Note: the PDK is modified. The flow below ran on ASAP7 with modified .lib files, in which the cells' delays, pin capacitances and power were randomly rescaled. The results are therefore not those of the original ASAP7. The other PDK files (.lef, .gds, wire RC) are unchanged.

[config.mk]
export PLATFORM = asap7
export DESIGN_NAME = jtag_byte_deserializer
export DESIGN_NICKNAME = d
export VERILOG_FILES = /design/src/rtl/jtag_pkg.sv /design/src/rtl/jtag_byte_deserializer.sv
export SDC_FILE = /design/constraint.sdc
export NUM_CORES = 1
export LEC_CHECK = 0
export ABC_CLOCK_PERIOD_IN_PS = 340
export BC_NLDM_LIB_FILES = /design/modified/asap7sc7p5t_AO_RVT_FF_nldm_211120.lib /design/modified/asap7sc7p5t_INVBUF_RVT_FF_nldm_220122.lib /design/modified/asap7sc7p5t_OA_RVT_FF_nldm_211120.lib /design/modified/asap7sc7p5t_SIMPLE_RVT_FF_nldm_211120.lib /design/modified/asap7sc7p5t_SEQ_RVT_FF_nldm_220123.lib
export BUFFER_PORTS_ARGS = -buffer_cell BUFx2_ASAP7_75t_R
export CORE_MARGIN = 2
export CORE_UTILIZATION = 60
export CORNER = BC
export DETAILED_ROUTE_END_ITERATION = 10
export GPL_ROUTABILITY_DRIVEN = 0
export PLACE_DENSITY = 0.95
export SYNTH_ARGS = -nofsm -noshare
export SYNTH_HDL_FRONTEND = slang
export SYNTH_SLANG_ARGS = --single-unit
export TNS_END_PERCENT = 20
[constraint.sdc]
# times in ps, capacitances in fF
create_clock -name tck -period 340 [get_ports tck]
set_input_delay 68 -clock tck [delete_from_list [all_inputs] [get_ports tck]]
set_output_delay 68 -clock tck [all_outputs]
set_load 5 [all_outputs]
[src/rtl/jtag_pkg.sv]
// Shared JTAG user-chain types and defaults.
// Latency: n/a (declarations only).
// Backpressure: n/a.
package jtag_pkg;

  // TAP state qualifiers for the user DR chain.
  typedef struct packed {
    logic capture;
    logic shift;
    logic update;
    logic user;
  } tap_ctrl_t;

  localparam int DEFAULT_DATA_WIDTH = 8;

endpackage : jtag_pkg

[src/rtl/jtag_byte_deserializer.sv]
// Deserialises LSB-first TDI from the user DR chain into DATA_WIDTH-bit words.
// Latency: word visible on out_data/out_valid one tck after its last bit is shifted in.
// Backpressure: never applied (JTAG cannot stall); a word completing over an undelivered
//   one overwrites it and sets the sticky overflow flag.
//
// Ports:
//   tck, test_logic_reset        : clock and synchronous active-high reset
//   ir_is_user, capture_dr,
//   shift_dr, update_dr          : TAP state qualifiers
//   tdi / tdo                    : serial in / loopback of shift register bit 0
//   out_data, out_valid,
//   out_ready                    : one-entry registered output with valid/ready
//   word_count                   : words accepted by the consumer (wraps)
//   overflow, partial_frame      : sticky error flags, cleared only by reset
module jtag_byte_deserializer
  import jtag_pkg::*;
#(
  parameter int DATA_WIDTH = DEFAULT_DATA_WIDTH,
  parameter int CNT_WIDTH  = 16
) (
  input  logic                  tck,
  input  logic                  test_logic_reset,
  input  logic                  ir_is_user,
  input  logic                  capture_dr,
  input  logic                  shift_dr,
  input  logic                  update_dr,
  input  logic                  tdi,
  output logic                  tdo,
  output logic [DATA_WIDTH-1:0] out_data,
  output logic                  out_valid,
  input  logic                  out_ready,
  output logic [CNT_WIDTH-1:0]  word_count,
  output logic                  overflow,
  output logic                  partial_frame
);

  localparam int BW = $clog2(DATA_WIDTH);
  localparam logic [BW-1:0] LAST_BIT = BW'(DATA_WIDTH - 1);

  tap_ctrl_t tap;
  assign tap = '{capture: capture_dr, shift: shift_dr, update: update_dr, user: ir_is_user};

  logic [DATA_WIDTH-1:0] shift_reg_q, shift_reg_d;
  logic [BW-1:0]         bit_cnt_q, bit_cnt_d;
  logic [DATA_WIDTH-1:0] out_data_q, out_data_d;
  logic                  out_valid_q, out_valid_d;
  logic [CNT_WIDTH-1:0]  word_count_q, word_count_d;
  logic                  overflow_q, overflow_d;
  logic                  partial_frame_q, partial_frame_d;

  logic shift_en;
  logic word_done;
  logic xfer;

  assign shift_en  = tap.user & tap.shift;
  assign word_done = shift_en && (bit_cnt_q == LAST_BIT);
  // Handshake is a consumer-side event and does not depend on the TAP state.
  assign xfer      = out_valid_q & out_ready;

  always_comb begin
    shift_reg_d     = shift_reg_q;
    bit_cnt_d       = bit_cnt_q;
    out_data_d      = out_data_q;
    out_valid_d     = out_valid_q;
    word_count_d    = word_count_q;
    overflow_d      = overflow_q;
    partial_frame_d = partial_frame_q;

    if (shift_en) begin
      shift_reg_d = {tdi, shift_reg_q[DATA_WIDTH-1:1]};
      bit_cnt_d   = word_done ? '0 : bit_cnt_q + 1'b1;
    end else if (tap.user && tap.capture) begin
      // shift_reg is kept so the tdo loopback stays coherent across frames.
      bit_cnt_d = '0;
    end else if (tap.user && tap.update && (bit_cnt_q != '0)) begin
      partial_frame_d = 1'b1;
      bit_cnt_d       = '0;
    end

    if (xfer) begin
      word_count_d = word_count_q + 1'b1;
    end

    if (word_done) begin
      // A simultaneous transfer frees the slot, so only an unaccepted word overflows.
      if (out_valid_q && !out_ready) begin
        overflow_d = 1'b1;
      end
      out_data_d  = {tdi, shift_reg_q[DATA_WIDTH-1:1]};
      out_valid_d = 1'b1;
    end else if (xfer) begin
      out_valid_d = 1'b0;
    end
  end

  always_ff @(posedge tck) begin
    if (test_logic_reset) begin
      shift_reg_q     <= '0;
      bit_cnt_q       <= '0;
      out_data_q      <= '0;
      out_valid_q     <= 1'b0;
      word_count_q    <= '0;
      overflow_q      <= 1'b0;
      partial_frame_q <= 1'b0;
    end else begin
      shift_reg_q     <= shift_reg_d;
      bit_cnt_q       <= bit_cnt_d;
      out_data_q      <= out_data_d;
      out_valid_q     <= out_valid_d;
      word_count_q    <= word_count_d;
      overflow_q      <= overflow_d;
      partial_frame_q <= partial_frame_d;
    end
  end

  assign tdo           = shift_reg_q[0];
  assign out_data      = out_data_q;
  assign out_valid     = out_valid_q;
  assign word_count    = word_count_q;
  assign overflow      = overflow_q;
  assign partial_frame = partial_frame_q;

endmodule : jtag_byte_deserializer

[asap7_excerpts/config.mk]
# Excerpt of asap7/config.mk
# A value set with ?= is a default, which the design's own settings replace.
export DONT_USE_CELLS          = *x1p*_ASAP7* *xp*_ASAP7*
export DONT_USE_CELLS          += SDF* ICG*
export MIN_ROUTING_LAYER       ?= M2
export MIN_CLK_ROUTING_LAYER   ?= M4
export MAX_ROUTING_LAYER       ?= M7
[asap7_excerpts/tech.lef]
# Excerpt of asap7/lef/asap7_tech_1x_201209.lef
LAYER M2
  TYPE ROUTING ;
  DIRECTION HORIZONTAL ;
  WIDTH 0.018 ;
  PITCH 0.045 0.036 ;
END M2
LAYER M3
  TYPE ROUTING ;
  DIRECTION VERTICAL ;
  PITCH 0.036 ;
  WIDTH 0.018 ;
END M3
LAYER M4
  TYPE ROUTING ;
  DIRECTION HORIZONTAL ;
  PITCH 0.048 ;
  WIDTH 0.024 ;
END M4
LAYER M5
  TYPE ROUTING ;
  DIRECTION VERTICAL ;
  PITCH 0.048 ;
  WIDTH 0.024 ;
END M5
LAYER M6
  TYPE ROUTING ;
  DIRECTION HORIZONTAL ;
  PITCH 0.064 ;
  WIDTH 0.032 ;
END M6
LAYER M7
  TYPE ROUTING ;
  DIRECTION VERTICAL ;
  PITCH 0.064 ;
  WIDTH 0.032 ;
  TYPE ROUTING ;
  DIRECTION VERTICAL ;
END M7
# Excerpt of asap7/lef/asap7sc7p5t_28_R_1x_220121a.lef
SITE asap7sc7p5t
  CLASS CORE ;
  SIZE 0.054 BY 0.270 ;
END asap7sc7p5t
[asap7_excerpts/setRC.tcl]
# Excerpt of asap7/setRC.tcl
# kohm/um and fF/um, for estimates until the routed wires are extracted.
set_layer_rc -layer M2 -resistance 4.62311E-02 -capacitance 1.84542E-01
set_layer_rc -layer M3 -resistance 3.63251E-02 -capacitance 1.53955E-01
set_layer_rc -layer M4 -resistance 2.03083E-02 -capacitance 1.89434E-01
set_layer_rc -layer M5 -resistance 1.93005E-02 -capacitance 1.71593E-01
set_layer_rc -layer M6 -resistance 1.18619E-02 -capacitance 1.76146E-01
set_layer_rc -layer M7 -resistance 1.25311E-02 -capacitance 1.47030E-01
set_wire_rc -signal -resistance 3.23151E-02 -capacitance 1.73323E-01
set_wire_rc -clock -resistance 5.13971E-02 -capacitance 1.44549E-01
[asap7_excerpts/modified/cells.lib]
/* Modified .lib (not the original ASAP7 values) */
/* Excerpt of the modified library that the flow read. Cells: for some kinds of gate, the type with
   the most instances after synthesis of run 1. It also covers part of the worst setup path after
   synthesis of run 1. Delay tables are given for some arcs of that path, cut to the rows and
   columns near its slews and loads. The other tables are samples, cut to their first index points.
   All files have the units and conditions of the first. Everything else is left out. */
/* /design/modified/asap7sc7p5t_AO_RVT_FF_nldm_211120.lib (modified) */
library (asap7sc7p5t_AO_RVT_FF_nldm_211120) {
  delay_model : table_lookup;
  capacitive_load_unit (1,ff);
  leakage_power_unit : "1pW";
  time_unit : "1ps";
  voltage_unit : "1V";
  nom_voltage : 0.77;
  lu_table_template (delay_template_7x7_x1) {
    variable_1 : input_net_transition;
    variable_2 : total_output_net_capacitance;
  }
  cell (AO21x1_ASAP7_75t_R) {
    area : 0.08748;
    leakage_power () {
      value : 63.1516;
    }
    pin (Y) {
      direction : output;
      function : "(A1 * A2) + (B)";
      max_capacitance : 46.08;
      timing () {
        related_pin : "A1";
        timing_sense : positive_unate;
        timing_type : combinational;
        cell_rise (delay_template_7x7_x1) {
          index_1 ("5, 10");
          index_2 ("0.72, 1.44, 2.88");
          values ( \
            "9.47523, 11.2232, 14.3541", \
            "10.1499, 11.9007, 15.0275" \
          );
        }
      }
    }
    pin (A1) {
      direction : input;
      capacitance : 0.483606;
    }
    pin (A2) {
      direction : input;
      capacitance : 0.494655;
    }
    pin (B) {
      direction : input;
      capacitance : 0.494881;
    }
  }
}
/* /design/modified/asap7sc7p5t_INVBUF_RVT_FF_nldm_220122.lib (modified) */
library (asap7sc7p5t_INVBUF_RVT_FF_nldm_211120) {
  lu_table_template (delay_template_7x7_x1) {
    variable_1 : input_net_transition;
    variable_2 : total_output_net_capacitance;
  }
  power_lut_template (power_template_7x7_x1) {
    variable_1 : input_transition_time;
    variable_2 : total_output_net_capacitance;
  }
  cell (BUFx2_ASAP7_75t_R) {
    area : 0.0729;
    leakage_power () {
      value : 79.1505;
    }
    pin (Y) {
      direction : output;
      function : "A";
      max_capacitance : 92.16;
      timing () {
        related_pin : "A";
        timing_sense : positive_unate;
        timing_type : combinational;
        cell_rise (delay_template_7x7_x1) {
          index_1 ("5, 10");
          index_2 ("1.44, 2.88, 5.76");
          values ( \
            "11.293, 13.3283, 16.9373", \
            "12.65, 14.6801, 18.2912" \
          );
        }
      }
    }
    pin (A) {
      direction : input;
      capacitance : 0.594353;
    }
  }
  cell (INVx1_ASAP7_75t_R) {
    area : 0.04374;
    leakage_power () {
      value : 20.222;
    }
    pin (Y) {
      direction : output;
      function : "!A";
      max_capacitance : 46.08;
      timing () {
        related_pin : "A";
        timing_sense : negative_unate;
        timing_type : combinational;
        cell_fall (delay_template_7x7_x1) {
          index_1 ("5, 10");
          index_2 ("0.72, 1.44, 2.88, 5.76");
          values ( \
            "5.02211, 6.82531, 10.4104, 17.5471", \
            "6.32416, 8.49228, 12.1656, 19.2328" \
          );
        }
      }
      internal_power () {
        related_pin : "A";
        rise_power (power_template_7x7_x1) {
          index_1 ("5, 10");
          index_2 ("0.72, 1.44");
          values ( \
            "0.20607, 0.212234", \
            "0.198411, 0.20212" \
          );
        }
      }
    }
    pin (A) {
      direction : input;
      capacitance : 0.629019;
    }
  }
}
/* /design/modified/asap7sc7p5t_OA_RVT_FF_nldm_211120.lib (modified) */
library (asap7sc7p5t_OA_RVT_FF_nldm_211120) {
  lu_table_template (delay_template_7x7_x1) {
    variable_1 : input_net_transition;
    variable_2 : total_output_net_capacitance;
  }
  power_lut_template (power_template_7x7_x1) {
    variable_1 : input_transition_time;
    variable_2 : total_output_net_capacitance;
  }
  cell (OA211x2_ASAP7_75t_R) {
    area : 0.11664;
    leakage_power () {
      value : 49.4415;
    }
    pin (Y) {
      direction : output;
      function : "(A1 * B * C) + (A2 * B * C)";
      max_capacitance : 92.16;
      timing () {
        related_pin : "A1";
        timing_sense : positive_unate;
        timing_type : combinational;
        cell_rise (delay_template_7x7_x1) {
          index_1 ("5, 10, 20");
          index_2 ("1.44, 2.88");
          values ( \
            "16.6487, 19.1294", \
            "17.8697, 20.268", \
            "20.2204, 22.677" \
          );
        }
      }
      internal_power () {
        related_pin : "C";
        when : "(!A1 * A2 * B)";
        rise_power (power_template_7x7_x1) {
          index_1 ("5, 10, 20");
          index_2 ("1.44, 2.88");
          values ( \
            "0.384575, 0.394628", \
            "0.381009, 0.390722", \
            "0.376582, 0.384788" \
          );
        }
      }
    }
    pin (A1) {
      direction : input;
      capacitance : 0.508696;
    }
    pin (A2) {
      direction : input;
      capacitance : 0.536194;
    }
    pin (B) {
      direction : input;
      capacitance : 0.410796;
    }
    pin (C) {
      direction : input;
      capacitance : 0.420425;
    }
  }
}
/* /design/modified/asap7sc7p5t_SIMPLE_RVT_FF_nldm_211120.lib (modified) */
library (asap7sc7p5t_SIMPLE_RVT_FF_nldm_250407) {
  lu_table_template (delay_template_7x7) {
    variable_1 : input_net_transition;
    variable_2 : total_output_net_capacitance;
  }
  cell (AND2x4_ASAP7_75t_R) {
    area : 0.1458;
    pin (Y) {
      direction : output;
      function : "(A * B)";
      max_capacitance : 184.32;
      timing () {
        related_pin : "B";
        timing_sense : positive_unate;
        timing_type : combinational;
        cell_rise (delay_template_7x7) {
          index_1 ("20, 40");
          index_2 ("2.88, 5.76, 11.52");
          values ( \
            "15.0101, 17.0908, 20.6716", \
            "17.7915, 19.9012, 23.5452" \
          );
        }
      }
    }
    pin (A) {
      direction : input;
      capacitance : 1.13957;
    }
    pin (B) {
      direction : input;
      capacitance : 1.09817;
    }
  }
  cell (AND3x1_ASAP7_75t_R) {
    area : 0.08748;
    cell_leakage_power : 41.2687;
    leakage_power () {
      value : 41.2687;
    }
    pin (Y) {
      direction : output;
      function : "(A * B * C)";
      max_capacitance : 46.08;
    }
    pin (A) {
      direction : input;
      capacitance : 0.659855;
    }
    pin (B) {
      direction : input;
      capacitance : 0.618571;
    }
    pin (C) {
      direction : input;
      capacitance : 0.651871;
    }
  }
  cell (NAND2x1_ASAP7_75t_R) {
    area : 0.08748;
    cell_leakage_power : 38.7021;
    leakage_power () {
      value : 38.7021;
    }
    pin (Y) {
      direction : output;
      function : "(!A) + (!B)";
      max_capacitance : 46.08;
      timing () {
        related_pin : "A";
        timing_sense : negative_unate;
        timing_type : combinational;
        cell_rise (delay_template_7x7) {
          index_1 ("5, 10");
          index_2 ("0.72, 1.44");
          values ( \
            "5.27336, 6.6349", \
            "6.38791, 7.75758" \
          );
        }
      }
    }
    pin (A) {
      direction : input;
      capacitance : 1.0574;
    }
    pin (B) {
      direction : input;
      capacitance : 1.05894;
    }
  }
  cell (NOR2x1_ASAP7_75t_R) {
    area : 0.08748;
    cell_leakage_power : 19.2666;
    leakage_power () {
      value : 19.2666;
    }
    pin (Y) {
      direction : output;
      function : "(!A * !B)";
      max_capacitance : 46.08;
      timing () {
        related_pin : "A";
        timing_sense : negative_unate;
        timing_type : combinational;
        cell_rise (delay_template_7x7) {
          index_1 ("5, 10, 20");
          index_2 ("0.72, 1.44, 2.88");
          values ( \
            "6.24663, 7.9858, 11.3874", \
            "7.36866, 9.16334, 12.5819", \
            "8.8142, 10.9539, 14.7526" \
          );
        }
      }
    }
    pin (A) {
      direction : input;
      capacitance : 1.01318;
    }
    pin (B) {
      direction : input;
      capacitance : 1.0269;
    }
  }
  cell (OR2x2_ASAP7_75t_R) {
    area : 0.08748;
    cell_leakage_power : 57.6715;
    leakage_power () {
      value : 57.6715;
    }
    pin (Y) {
      direction : output;
      function : "(A) + (B)";
      max_capacitance : 92.16;
    }
    pin (A) {
      direction : input;
      capacitance : 0.637272;
    }
    pin (B) {
      direction : input;
      capacitance : 0.634967;
    }
  }
  cell (OR5x2_ASAP7_75t_R) {
    area : 0.13122;
    pin (Y) {
      direction : output;
      function : "(A) + (B) + (C) + (D) + (E)";
      max_capacitance : 92.16;
      timing () {
        related_pin : "C";
        timing_sense : positive_unate;
        timing_type : combinational;
        cell_fall (delay_template_7x7) {
          index_1 ("10, 20");
          index_2 ("5.76, 11.52");
          values ( \
            "29.7665, 35.5884", \
            "30.8907, 36.6997" \
          );
        }
      }
    }
    pin (A) {
      direction : input;
      capacitance : 0.629662;
    }
    pin (B) {
      direction : input;
      capacitance : 0.580023;
    }
    pin (C) {
      direction : input;
      capacitance : 0.577815;
    }
    pin (D) {
      direction : input;
      capacitance : 0.577677;
    }
    pin (E) {
      direction : input;
      capacitance : 0.624267;
    }
  }
  cell (XNOR2x1_ASAP7_75t_R) {
    area : 0.17496;
    cell_leakage_power : 101.752;
    leakage_power () {
      value : 101.752;
    }
    pin (Y) {
      direction : output;
      function : "(A * B) + (!A * !B)";
      max_capacitance : 46.08;
      timing () {
        related_pin : "B";
        timing_sense : non_unate;
        timing_type : combinational;
        cell_rise (delay_template_7x7) {
          index_1 ("10, 20");
          index_2 ("0.72, 1.44, 2.88");
          values ( \
            "9.21934, 11.2636, 15.2565", \
            "11.1117, 13.4979, 17.7889" \
          );
        }
      }
    }
    pin (A) {
      direction : input;
      capacitance : 1.81572;
    }
    pin (B) {
      direction : input;
      capacitance : 1.83518;
    }
  }
}
/* /design/modified/asap7sc7p5t_SEQ_RVT_FF_nldm_220123.lib (modified) */
library (asap7sc7p5t_SEQ_RVT_FF_nldm_220123) {
  lu_table_template (delay_template_7x7) {
    variable_1 : input_net_transition;
    variable_2 : total_output_net_capacitance;
  }
  power_lut_template (passive_power_template_7x1) {
    variable_1 : input_transition_time;
  }
  cell (DFFHQNx1_ASAP7_75t_R) {
    area : 0.2916;
    leakage_power () {
      value : 87.4048;
    }
    pin (QN) {
      direction : output;
      function : "IQN";
      max_capacitance : 46.08;
      timing () {
        related_pin : "CLK";
        timing_sense : non_unate;
        timing_type : rising_edge;
        cell_rise (delay_template_7x7) {
          index_1 ("5, 10");
          index_2 ("0.72, 1.44");
          values ( \
            "27.3415, 30.0398", \
            "28.6155, 31.2816" \
          );
        }
      }
    }
    pin (CLK) {
      direction : input;
      capacitance : 0.475029;
      internal_power () {
        when : "(!D * !QN)";
        fall_power (passive_power_template_7x1) {
          index_1 ("5, 10");
          values ( \
            "0.788333, 0.78197" \
          );
        }
      }
    }
    pin (D) {
      direction : input;
      capacitance : 0.565429;
    }
    ff (IQN,IQNN) {
      clocked_on : "CLK";
      next_state : "!D";
    }
  }
}
The following results are with the modified .lib, not the original.
## The excerpt's cells in the synthesized netlist of run 1

Instances and area:

| cell | number | area of all instances (um^2) |
|---|---|---|
| INVx1 | 39 | 1.706 |
| DFFHQNx1 | 38 | 11.081 |
| NAND2x1 | 19 | 1.662 |
| OA211x2 | 16 | 1.866 |
| NOR2x1 | 10 | 0.875 |
| OR2x2 | 7 | 0.612 |
| AND3x1 | 6 | 0.525 |
| BUFx2 | 5 | 0.364 |
| AO21x1 | 4 | 0.350 |
| XNOR2x1 | 2 | 0.350 |
| AND2x4 | 1 | 0.146 |
| OR5x2 | 1 | 0.131 |
| other types (18) | 56 | 6.182 |
| total | 204 | 25.850 |

## Worst setup path after synthesis of run 1, arc by arc

No wires, ideal clock.

- Kind: input to register
- Arrival at the input port: 68.0 ps

Arcs:

| cell | pins | edge in and out | input transition (ps) | fanout | output load (fF) | arc delay (ps) |
|---|---|---|---|---|---|---|
| INVx1 | A->Y | rise->fall | 0.0 | 3 | 1.97 | 6.5 |
| OR5x2 | C->Y | fall->fall | 11.0 | 6 | 6.00 | 30.1 |
| XNOR2x1 | B->Y | fall->rise | 16.6 | 1 | 1.10 | 11.6 |
| AND2x4 | B->Y | rise->rise | 22.1 | 1 | 0.57 | 13.6 |

- Data arrival time: 129.9 ps
- Data required time: 328.0 ps
- Setup slack: 198.1 ps

The following results are with the modified .lib, not the original.
==> summary.json, run 1 <==
{
  "synth_top_area_cells": {"value": "DFFHQNx1 (43%), OA211x2 (7.2%), INVx1 (6.6%)"},
  "result_of_the_run": {"value": "completed"},
  "unrepaired_setup_endpoints_after_global_routing": {"value": "false"},
  "via_count_of_the_first_global_routing_pass": {"value": 1657},
  "final_common_cell": {"value": "BUFx2"},
  "finalSetupTns": {"value": 0, "unit": "ps"},
  "seq_area": {"value": 11.1, "unit": "µm²"},
  "boundaryPins": {"value": 36},
  "finalClockSkew": {"value": 2.73, "unit": "ps"},
  "worst_slew_pin_slew": {"value": 131, "unit": "ps"},
  "number_of_buffers_inserted_to_repair_setup_after_cts": {"value": 0},
  "finish.net_count": {"value": 246},
  "netlist_area": {"value": 25.9, "unit": "µm²"},
  "synth_cells": {"value": 204},
  "grt_pass1_wl": {"value": 759, "unit": "µm"},
  "start_util": {"value": 0.642},
  "via_count": {"value": 1859},
  "floorplan.core_area": {"value": 40.2, "unit": "µm²"},
  "finalWorstPathRequiredPeriod": {"value": 186, "unit": "ps"},
  "ant_diodes": {"value": 0},
  "post-dp-hpwl": {"value": 341, "unit": "µm"},
  "synth_seq_cells": {"value": 38},
  "area_growth_syn_to_layout": {"value": 14.9, "unit": "%"},
  "layout_setup_ws": {"value": 154, "unit": "ps"},
  "timing.critical_path.slowest_stage_cell": {"value": "INVx1"},
  "ctsHtreeMaxLevel": {"value": 2},
  "cp_max_fo": {"value": 29},
  "routed_via_density": {"value": 6.52},
  "vdd_ir_drop_max": {"value": 0.00298, "unit": "V"},
  "clk-insertion-delay-late": {"value": 33, "unit": "ps"},
  "cts_tree": {"value": "built"},
  "hold_path.class": {"value": "register to register"},
  "ratio_of_cells_with_drive_above_1_in_the_final_layout": {"value": 0.356},
  "drt_wl_total": {"value": 459, "unit": "µm"},
  "timing.critical_path.to_type": {"value": "register"},
  "largest_net_degree_at_the_start_of_global_routing": {"value": 30},
  "multi_input_gate_area": {"value": 12.3, "unit": "µm²"},
  "clk_root_buffer_cell": {"value": "BUFx2"},
  "initialDrtViolationCount": {"value": 52},
  "yosys_warning_total": {"value": 1},
  "floorplan.die.height": {"value": 10.6, "unit": "µm"},
  "yosysSeqAreaShare": {"value": 0.429},
  "worst-r2r-setup-slack": {"value": 213, "unit": "ps"},
  "cts-buffers-inserted": {"value": 5},
  "fmax": {"value": 5370, "unit": "MHz"},
  "layout_common_cells": {"value": "BUFx2 (42), INVx1 (39), DFFHQNx1 (38)"},
  "ant_nets": {"value": 0},
  "report.final.slew_viol_count": {"value": 0},
  "drt_pre_antenna_iters": {"value": 2},
  "postSynthAreaPerCell": {"value": 0.127, "unit": "µm²"},
  "drc": {"value": 0},
  "core.rowCount": {"value": 23},
  "worstPathRequired": {"value": 366, "unit": "ps"},
  "netlist.top_cell.by_area": {"value": "DFFHQNx1"},
  "cts_repair_resize_count": {"value": 0},
  "leakage": {"value": 11.3, "unit": "nW"},
  "cts-root-to-sink-buffers": {"value": 2},
  "avgRoutedWirePerCell": {"value": 1.61, "unit": "µm"},
  "route.m3.wl": {"value": 225, "unit": "µm"},
  "place_ws": {"value": 121, "unit": "ps"},
  "arrival": {"value": 212, "unit": "ps"},
  "worst_hold_slack": {"value": 28.4, "unit": "ps"},
  "syn-num-nets": {"value": 212},
  "cts.clk_slew.worst_paths": {"value": 20, "unit": "ps"},
  "globalRouteOverflowTotal": {"value": 0},
  "finalSetupViolations": {"value": 0},
  "total_die_area": {"value": 112, "unit": "µm²"},
  "cts_sinks": {"value": 38},
  "fraction_of_synthesis_flops_using_an_asynchronous_set_or_reset_pin": {"value": 0},
  "maxCapViolations": {"value": 0},
  "dr_wl_m4": {"value": 41, "unit": "µm"},
  "post_synth_num_cell_types": {"value": 30},
  "wl_m2": {"value": 179, "unit": "µm"},
  "count_of_fill_cells_added_during_filler_insertion": {"value": 197},
  "timing.critical_path.from_type": {"value": "input pin"},
  "cts_hold_repair.buffers": {"value": 0},
  "period_share": {"value": 0.547},
  "chipWidth": {"value": 10.6, "unit": "µm"},
  "gr-usage-all-layers": {"value": 0.0520},
  "crit_path_max_incr_delay": {"value": 67, "unit": "ps"},
  "critical_path.cell_chain": {"value": "BUFx2 > INVx1 > AND5x1 > AO21x2"},
  "crit_type": {"value": "input pin to register"},
  "total_power": {"value": 0.000299, "unit": "W"},
  "utilization_after_layout": {"value": 0.738},
  "synthDominantCellAreaShare": {"value": 0.429},
  "slew-limit-headroom": {"value": 0.590},
  "cell_area_power_density": {"value": 10100, "unit": "nW/µm²"},
  "timing.final.hold_violations": {"value": 0},
  "dominantRegCellSynth": {"value": "DFFHQNx1"},
  "numPortBuffers": {"value": 35}
}
per-layer routing:
metal / track usage / up-vias / share of wire
M2: 0.109 / 989 / 0.39
M5: 0.0153 / 0 / 0.028
M3: 0.103 / 100 / 0.49
M4: 0.0254 / 24 / 0.089
M6: 0 / 0 / 0
M7: 0 / - / 0
M1: - / 746 / -
state kept, by name (all words and copies together), names as in the netlist:
| signal | count |
|---|---|
| word_count | 16 |
| out_data | 8 |
| shift_reg_q | 8 |
| bit_cnt_q | 3 |
| out_valid | 1 |
| overflow | 1 |
| partial_frame | 1 |
metrics by stage:
step,cells,cell area [µm²]
final,285,29.7
after global routing,285,29.7
after CTS,285,29.7
after detailed placement,277,29.1
after global placement,277,29.1
after floorplan,204,25.9
final timing paths:
check | from | end | cells past startpoint
worst max-delay path | test_logic_reset | word_count[14]$_SDFFE_PP0P_ | 4
worst min-delay path | overflow$_SDFFE_PP0P_ | overflow$_SDFFE_PP0P_ | 1
worst min register to register | overflow$_SDFFE_PP0P_ | overflow$_SDFFE_PP0P_ | 1
worst max register to register | word_count[8]$_SDFFE_PP0P_ | word_count[10]$_SDFFE_PP0P_ | 4
cells by family after synthesis:
group / share of synthesized area
compound gates: 0.164
xor+xnor: 0.0259
buf+inv: 0.0953
flops: 0.429
simple gates: 0.286
worst max-delay path: cells and delay by family:
| kind | cells | cell delay, ps |
|---|---|---|
| buffers and inverters | 2 | 91 |
| AO/OA/AOI/OAI | 1 | 10 |
| AND/OR/NAND/NOR | 1 | 35 |
cell usage after synthesis (2+ instances only):
cell      count
BUFx3         3
OA21x2        5
AO21x2        2
XNOR2x1       2
NOR2x1       10
BUFx2         5
XNOR2x2       2
AND3x1        6
AOI21x1       3
INVx1        39
OAI21x1       7
OR3x1         7
OR5x1         3
OR4x1         6
NAND2x1      19
AND4x1        4
DFFHQNx1     38
NOR3x1        2
OR4x2         2
OR2x2         7
AND2x2        3
OA211x2      16
AO21x1        4
AND5x1        3
final cells by class:
cell class	count	area share
Timing Repair Buffer	35	0.0859
Sequential cell	38	0.373
Clock buffer	7	0.0172
Clock inverter	1	0.00245
Inverter	41	0.0619
Multi-Input combinational cell	117	0.414
Tap cell	46	0.0452
power breakdown:
group	switching, W	internal (W)
logic	0.0000106	0.0000105
registers	0.00000275	0.000184
clock network	0.0000521	0.0000389
total	0.0000655	0.000234
Note: power is estimated with default switching activity, not from simulation.
==> inputs of run 2 (changes only) <==
--- a/config.mk
+++ b/config.mk
@@ -5,15 +5,15 @@
 export SDC_FILE = /design/constraint.sdc
 export NUM_CORES = 1
 export LEC_CHECK = 0
-export ABC_CLOCK_PERIOD_IN_PS = 340
+export ABC_CLOCK_PERIOD_IN_PS = 190
 export BC_NLDM_LIB_FILES = /design/modified/asap7sc7p5t_AO_RVT_FF_nldm_211120.lib /design/modified/asap7sc7p5t_INVBUF_RVT_FF_nldm_220122.lib /design/modified/asap7sc7p5t_OA_RVT_FF_nldm_211120.lib /design/modified/asap7sc7p5t_SIMPLE_RVT_FF_nldm_211120.lib /design/modified/asap7sc7p5t_SEQ_RVT_FF_nldm_220123.lib
 export BUFFER_PORTS_ARGS = -buffer_cell BUFx2_ASAP7_75t_R
 export CORE_MARGIN = 2
-export CORE_UTILIZATION = 60
+export CORE_UTILIZATION = 56
 export CORNER = BC
 export DETAILED_ROUTE_END_ITERATION = 10
 export GPL_ROUTABILITY_DRIVEN = 0
-export PLACE_DENSITY = 0.95
+export PLACE_DENSITY = 0.91
 export SYNTH_ARGS = -nofsm -noshare
 export SYNTH_HDL_FRONTEND = slang
 export SYNTH_SLANG_ARGS = --single-unit
==> constraint.sdc (replaced) <==
# times in ps, capacitances in fF
create_clock -name tck -period 190 [get_ports tck]
set_input_delay 38 -clock tck [delete_from_list [all_inputs] [get_ports tck]]
set_output_delay 38 -clock tck [all_outputs]
set_load 5 [all_outputs]
The following results are with the modified .lib, not the original.
==> summary.json, run 2 (synthesis results as in run 1) <==
{
  "result_of_the_run": {"value": "completed"},
  "worstReg2RegStart": {"value": "word_count[5]$_SDFFE_PP0P_"},
  "largest_reg_flops": {"value": 16},
  "worst_hold_slack": {"value": 16.4, "unit": "ps"},
  "worstPathRequired": {"value": 152, "unit": "ps"},
  "gr-usage-all-layers": {"value": 0.0504},
  "final_common_cell": {"value": "BUFx2"},
  "worst_r2r_path_depth": {"value": 4},
  "area_growth_syn_to_layout": {"value": 16.5, "unit": "%"},
  "period_share": {"value": 0.799},
  "post-dp-hpwl": {"value": 353, "unit": "µm"},
  "cts-buffers-inserted": {"value": 5},
  "finalWorstPathRequiredPeriod": {"value": 152, "unit": "ps"},
  "cts-root-to-sink-buffers": {"value": 2},
  "boundaryPins": {"value": 36},
  "ant_nets": {"value": 0},
  "globalRouteOverflowTotal": {"value": 0},
  "clock_power_share": {"value": 0.321},
  "dpl-instance-area": {"value": 29.5, "unit": "µm²"},
  "clk_root_buffer_cell": {"value": "BUFx2"},
  "hold_path.class": {"value": "input pin to register"},
  "avgRoutedWirePerCell": {"value": 1.57, "unit": "µm"},
  "fmax": {"value": 6590, "unit": "MHz"},
  "drc": {"value": 0},
  "count_of_fill_cells_added_during_filler_insertion": {"value": 239},
  "utilization_after_layout": {"value": 0.694},
  "ctsHtreeMaxLevel": {"value": 2},
  "ant_diodes": {"value": 0},
  "via_count_of_the_first_global_routing_pass": {"value": 1692},
  "cp_max_fo": {"value": 5},
  "largest_net_degree_at_the_start_of_global_routing": {"value": 20},
  "number_of_buffers_inserted_to_repair_setup_after_cts": {"value": 0},
  "fin_cells": {"value": 289},
  "cts.clk_slew.worst_paths": {"value": 21, "unit": "ps"},
  "timing.critical_path.from_type": {"value": "register"},
  "cp_startpoint": {"value": "word_count[9]$_SDFFE_PP0P_"},
  "power.switching": {"value": 0.000118, "unit": "W"},
  "numPortBuffers": {"value": 35},
  "seqPwrFrac": {"value": 0.606},
  "unrepaired_setup_endpoints_after_global_routing": {"value": "false"},
  "report.final.slew_viol_count": {"value": 0},
  "crit_type": {"value": "register to primary output"},
  "via_count": {"value": 1802},
  "pwr-share-comb": {"value": 0.073},
  "worst_slew_pin_slew": {"value": 66.8, "unit": "ps"},
  "drt_wl_total": {"value": 453, "unit": "µm"},
  "vdd_ir_drop_max": {"value": 0.00424, "unit": "V"},
  "critical_path.endpoint": {"value": "word_count[9]"},
  "chipWidth": {"value": 10.8, "unit": "µm"},
  "stdcell_area": {"value": 30.1, "unit": "µm²"},
  "cts_tree": {"value": "built"},
  "total_die_area": {"value": 117, "unit": "µm²"},
  "layout_common_cells": {"value": "BUFx2 (40), INVx1 (39), DFFHQNx1 (38)"},
  "dp.cells": {"value": 282},
  "core.rowCount": {"value": 24},
  "maxCapViolations": {"value": 0},
  "drt_pre_antenna_iters": {"value": 3},
  "switching_power_share_of_the_total": {"value": 0.213},
  "arrival": {"value": 114, "unit": "ps"},
  "timing.final.hold_violations": {"value": 0},
  "routed_via_density": {"value": 6.24},
  "floorplan.core_area": {"value": 43.4, "unit": "µm²"},
  "finish.net_count": {"value": 249},
  "finalSetupTns": {"value": 0, "unit": "ps"},
  "internal_power_component": {"value": 0.000435, "unit": "W"},
  "cts_sinks": {"value": 38},
  "clk-insertion-delay-late": {"value": 33, "unit": "ps"},
  "grt_pass1_wl": {"value": 761, "unit": "µm"},
  "worst-r2r-setup-slack": {"value": 64, "unit": "ps"},
  "finalClockSkew": {"value": 3.27, "unit": "ps"},
  "floorplan.die.height": {"value": 10.8, "unit": "µm"},
  "timing.critical_path.to_type": {"value": "primary output"},
  "r2r-end": {"value": "word_count[10]$_SDFFE_PP0P_"},
  "ratio_of_cells_with_drive_above_1_in_the_final_layout": {"value": 0.361},
  "start_util": {"value": 0.596},
  "cell_area_power_density": {"value": 18300, "unit": "nW/µm²"},
  "cts_repair_resize_count": {"value": 0},
  "finalSetupViolations": {"value": 0},
  "cts_hold_repair.buffers": {"value": 0},
  "initialDrtViolationCount": {"value": 36},
  "leakage": {"value": 11.6, "unit": "nW"},
  "slew-limit-headroom": {"value": 0.791}
}
run 2: cell types whose count changed in the layout (fill, tap and decap cells not counted):
cell	before	now
BUFx2	42	40
BUFx3	0	2
BUFx6f	0	1
BUFx8	0	1
run 2: per-stage QoR:
stage | power (W) | setup slack [ps]
after global placement | 0.000388 | 57.2
after global routing | 0.000563 | 34.0
after CTS | 0.000553 | 38.1
after floorplan | 0.000378 | 60.6
after detailed placement | 0.000388 | 57.2
final | 0.000552 | 38.3
run 2: worst min-delay path by stage:
stage	from	to	slack, ps	cells past startpoint
final	capture_dr	partial_frame$_SDFFE_PP0P_	16	3
after global routing	capture_dr	partial_frame$_SDFFE_PP0P_	16	3
after CTS	capture_dr	partial_frame$_SDFFE_PP0P_	16	3
after detailed placement	partial_frame$_SDFFE_PP0P_	partial_frame$_SDFFE_PP0P_	27	1
after global placement	partial_frame$_SDFFE_PP0P_	partial_frame$_SDFFE_PP0P_	27	1
after floorplan	partial_frame$_SDFFE_PP0P_	partial_frame$_SDFFE_PP0P_	27	1
run 2: critical path, cell delays in order, from the launching register on:
cell and delay, ps:
DFFHQNx1 40, INVx1 20, BUFx2 21
run 2: layer usage:
metal,share of wire,up-vias,GRT usage,wire length [µm]
M5,0.038,0,0.0146,17
M3,0.46,100,0.0943,208
M6,0,0,0,0
M7,0,-,0,0
M4,0.11,21,0.0272,48
M2,0.40,931,0.110,179
M1,-,750,-,-
run 2: power groups by stage:
| stage | clock [W] | sequential [W] | combinational (W) |
|---|---|---|---|
| final | 0.000177 | 0.000335 | 0.0000404 |
| after global routing | 0.000186 | 0.000335 | 0.0000424 |
| after CTS | 0.000178 | 0.000335 | 0.0000406 |
| after detailed placement | 0 | 0.000348 | 0.0000406 |
| after global placement | 0 | 0.000348 | 0.0000400 |
| after floorplan | 0 | 0.000347 | 0.0000310 |
run 2: final cells by class:
type | count | area, µm² | share of cell area
Clock buffer | 6 | 0.539 | 0.0179
Clock inverter | 1 | 0.0729 | 0.00242
Inverter | 41 | 1.84 | 0.0610
Multi-Input combinational cell | 117 | 12.3 | 0.409
Sequential cell | 38 | 11.1 | 0.368
Tap cell | 48 | 1.40 | 0.0465
Timing Repair Buffer | 38 | 2.87 | 0.0954
==> inputs of run 3 (changes only) <==
--- a/config.mk
+++ b/config.mk
@@ -5,7 +5,7 @@
 export SDC_FILE = /design/constraint.sdc
 export NUM_CORES = 1
 export LEC_CHECK = 0
-export ABC_CLOCK_PERIOD_IN_PS = 190
+export ABC_CLOCK_PERIOD_IN_PS = 151
 export BC_NLDM_LIB_FILES = /design/modified/asap7sc7p5t_AO_RVT_FF_nldm_211120.lib /design/modified/asap7sc7p5t_INVBUF_RVT_FF_nldm_220122.lib /design/modified/asap7sc7p5t_OA_RVT_FF_nldm_211120.lib /design/modified/asap7sc7p5t_SIMPLE_RVT_FF_nldm_211120.lib /design/modified/asap7sc7p5t_SEQ_RVT_FF_nldm_220123.lib
 export BUFFER_PORTS_ARGS = -buffer_cell BUFx2_ASAP7_75t_R
 export CORE_MARGIN = 2
==> constraint.sdc (replaced) <==
# times in ps, capacitances in fF
create_clock -name tck -period 151 [get_ports tck]
set_input_delay 30.2 -clock tck [delete_from_list [all_inputs] [get_ports tck]]
set_output_delay 30.2 -clock tck [all_outputs]
set_load 5 [all_outputs]
The following results are with the modified .lib, not the original.
==> summary.json, run 3 (synthesis results as in run 1) <==
{
  "seq_area": {"value": 11.1, "unit": "µm²"},
  "drc": {"value": 0},
  "finalSetupViolations": {"value": 0},
  "cts.clk_slew.worst_paths": {"value": 22, "unit": "ps"},
  "timing.critical_path.to_type": {"value": "primary output"},
  "finalWorstPathRequiredPeriod": {"value": 145, "unit": "ps"},
  "arrival": {"value": 114, "unit": "ps"},
  "drt_pre_antenna_iters": {"value": 3},
  "timing.final.hold_violations": {"value": 0},
  "unrepaired_setup_endpoints_after_global_routing": {"value": "false"},
  "cell_area_power_density": {"value": 25400, "unit": "nW/µm²"},
  "cts_sinks": {"value": 38},
  "stdcell_area": {"value": 30.7, "unit": "µm²"},
  "globalRouteOverflowTotal": {"value": 0},
  "min_delay_worst_endpoint": {"value": "partial_frame$_SDFFE_PP0P_"},
  "total_die_area": {"value": 117, "unit": "µm²"},
  "via_count": {"value": 1815},
  "r2r-end": {"value": "word_count[14]$_SDFFE_PP0P_"},
  "largest_net_degree_at_the_start_of_global_routing": {"value": 20},
  "worst_hold_slack": {"value": 7.34, "unit": "ps"},
  "grt_pass1_wl": {"value": 750, "unit": "µm"},
  "post-dp-hpwl": {"value": 359, "unit": "µm"},
  "area_growth_syn_to_layout": {"value": 18.8, "unit": "%"},
  "cts-buffers-inserted": {"value": 5},
  "initialDrtViolationCount": {"value": 55},
  "layout_common_cells": {"value": "INVx1 (39), BUFx2 (39), DFFHQNx1 (38)"},
  "numPortBuffers": {"value": 35},
  "period_share": {"value": 0.957},
  "count_of_fill_cells_added_during_filler_insertion": {"value": 225},
  "start_util": {"value": 0.596},
  "ant_nets": {"value": 0},
  "worst_slew_pin_slew": {"value": 47.9, "unit": "ps"},
  "gr-usage-all-layers": {"value": 0.0504},
  "result_of_the_run": {"value": "completed"},
  "vdd_ir_drop_max": {"value": 0.00531, "unit": "V"},
  "cell_count_of_the_worst_hold_path": {"value": 3},
  "floorplan.core_area": {"value": 43.4, "unit": "µm²"},
  "hold_path_startpoint": {"value": "capture_dr"},
  "clk-insertion-delay-late": {"value": 34, "unit": "ps"},
  "worst-r2r-setup-slack": {"value": 24, "unit": "ps"},
  "ctsHtreeMaxLevel": {"value": 2},
  "floorplan.die.height": {"value": 10.8, "unit": "µm"},
  "chipWidth": {"value": 10.8, "unit": "µm"},
  "slew-limit-headroom": {"value": 0.850},
  "hold_path.class": {"value": "input pin to register"},
  "report.final.slew_viol_count": {"value": 0},
  "via_count_of_the_first_global_routing_pass": {"value": 1671},
  "cts-root-to-sink-buffers": {"value": 2},
  "worst_r2r_path_depth": {"value": 4},
  "cp_max_fo": {"value": 6},
  "boundaryPins": {"value": 36},
  "ant_diodes": {"value": 0},
  "core.rowCount": {"value": 24},
  "multi_input_gate_area": {"value": 12.3, "unit": "µm²"},
  "largest_reg_flops": {"value": 16},
  "drt_wl_total": {"value": 459, "unit": "µm"},
  "dpl-instance-area": {"value": 29.7, "unit": "µm²"},
  "maxCapViolations": {"value": 0},
  "timing.critical_path.from_type": {"value": "register"},
  "crit_type": {"value": "register to primary output"},
  "avgRoutedWirePerCell": {"value": 1.56, "unit": "µm"},
  "ratio_of_cells_with_drive_above_1_in_the_final_layout": {"value": 0.374},
  "worstPathRequired": {"value": 121, "unit": "ps"},
  "cts_hold_repair.buffers": {"value": 0},
  "finalSetupTns": {"value": 0, "unit": "ps"},
  "worstReg2RegStart": {"value": "out_valid$_SDFFE_PP0P_"},
  "leakage": {"value": 12.3, "unit": "nW"},
  "finalClockSkew": {"value": 2.86, "unit": "ps"},
  "clk_root_buffer_cell": {"value": "BUFx2"},
  "routed_via_density": {"value": 6.17},
  "fmax": {"value": 6920, "unit": "MHz"},
  "cts_tree": {"value": "built"},
  "finish.net_count": {"value": 253}
}
run 3: changes by cell type in the layout (fill, tap and decap cells not counted):
cell / previous run / this run
BUFx8: 1 / 0
BUFx6f: 1 / 0
BUFx12: 0 / 2
BUFx3: 2 / 8
BUFx2: 40 / 39
run 3: power breakdown:
part	switching [W]	internal, W	leakage [nW]
Clock	0.000123	0.000185	0.644
Sequential	0.00000596	0.000415	3.62
Combinational	0.0000244	0.0000266	8.08
Total	0.000154	0.000627	12.3
run 3: per-stage QoR:
step / power [W] / instances / worst slack [ps] / utilization
6_report: 0.000780 / 294 / 6.44 / 0.708
2_1_floorplan: 0.000476 / 204 / 21.6 / -
3_3_place_gp: 0.000488 / 285 / 25.6 / 0.684
5_1_grt: 0.000797 / 294 / 1.19 / 0.708
4_1_cts: 0.000782 / 293 / 4.00 / 0.705
3_5_place_dp: 0.000488 / 285 / 24.2 / 0.684
run 3: area by class of cell:
class                   count  area share
clock inverters             1     0.00237
clock buffers               7      0.0271
repair buffers             42       0.104
multi-input cells         117       0.401
flip-flops and latches     38       0.361
well taps                  48      0.0456
inverters                  41      0.0598
run 3: how the worst max path moves through the flow:
stage,slack (ps),start,endpoint
2_1_floorplan,22,out_valid$_SDFFE_PP0P_,word_count[10]$_SDFFE_PP0P_
4_1_cts,4,word_count[7]$_SDFFE_PP0P_,word_count[7]
6_report,6,word_count[10]$_SDFFE_PP0P_,word_count[10]
5_1_grt,1,word_count[10]$_SDFFE_PP0P_,word_count[10]
3_5_place_dp,24,word_count[5]$_SDFFE_PP0P_,word_count[10]$_SDFFE_PP0P_
3_3_place_gp,26,word_count[5]$_SDFFE_PP0P_,word_count[10]$_SDFFE_PP0P_
run 3: routing by layer:
metal  GRT usage  wire [µm]  vias to the layer above
M1             -          -                      759
M2         0.101        174                      935
M3        0.0995        219                       97
M4        0.0290         47                       24
M5        0.0160         19                        0
M6             0          0                        0
M7             0          0                        -
run 3: repair_timing:
action,4_1_cts,5_1_grt
endpoints found under the setup margin,0,2
setup buffers,0,1
resized for setup,0,1
run 3: critical path, stage by stage, from the launching register on:
cell and delay, ps:
DFFHQNx1 42, INVx1 17, BUFx2 20
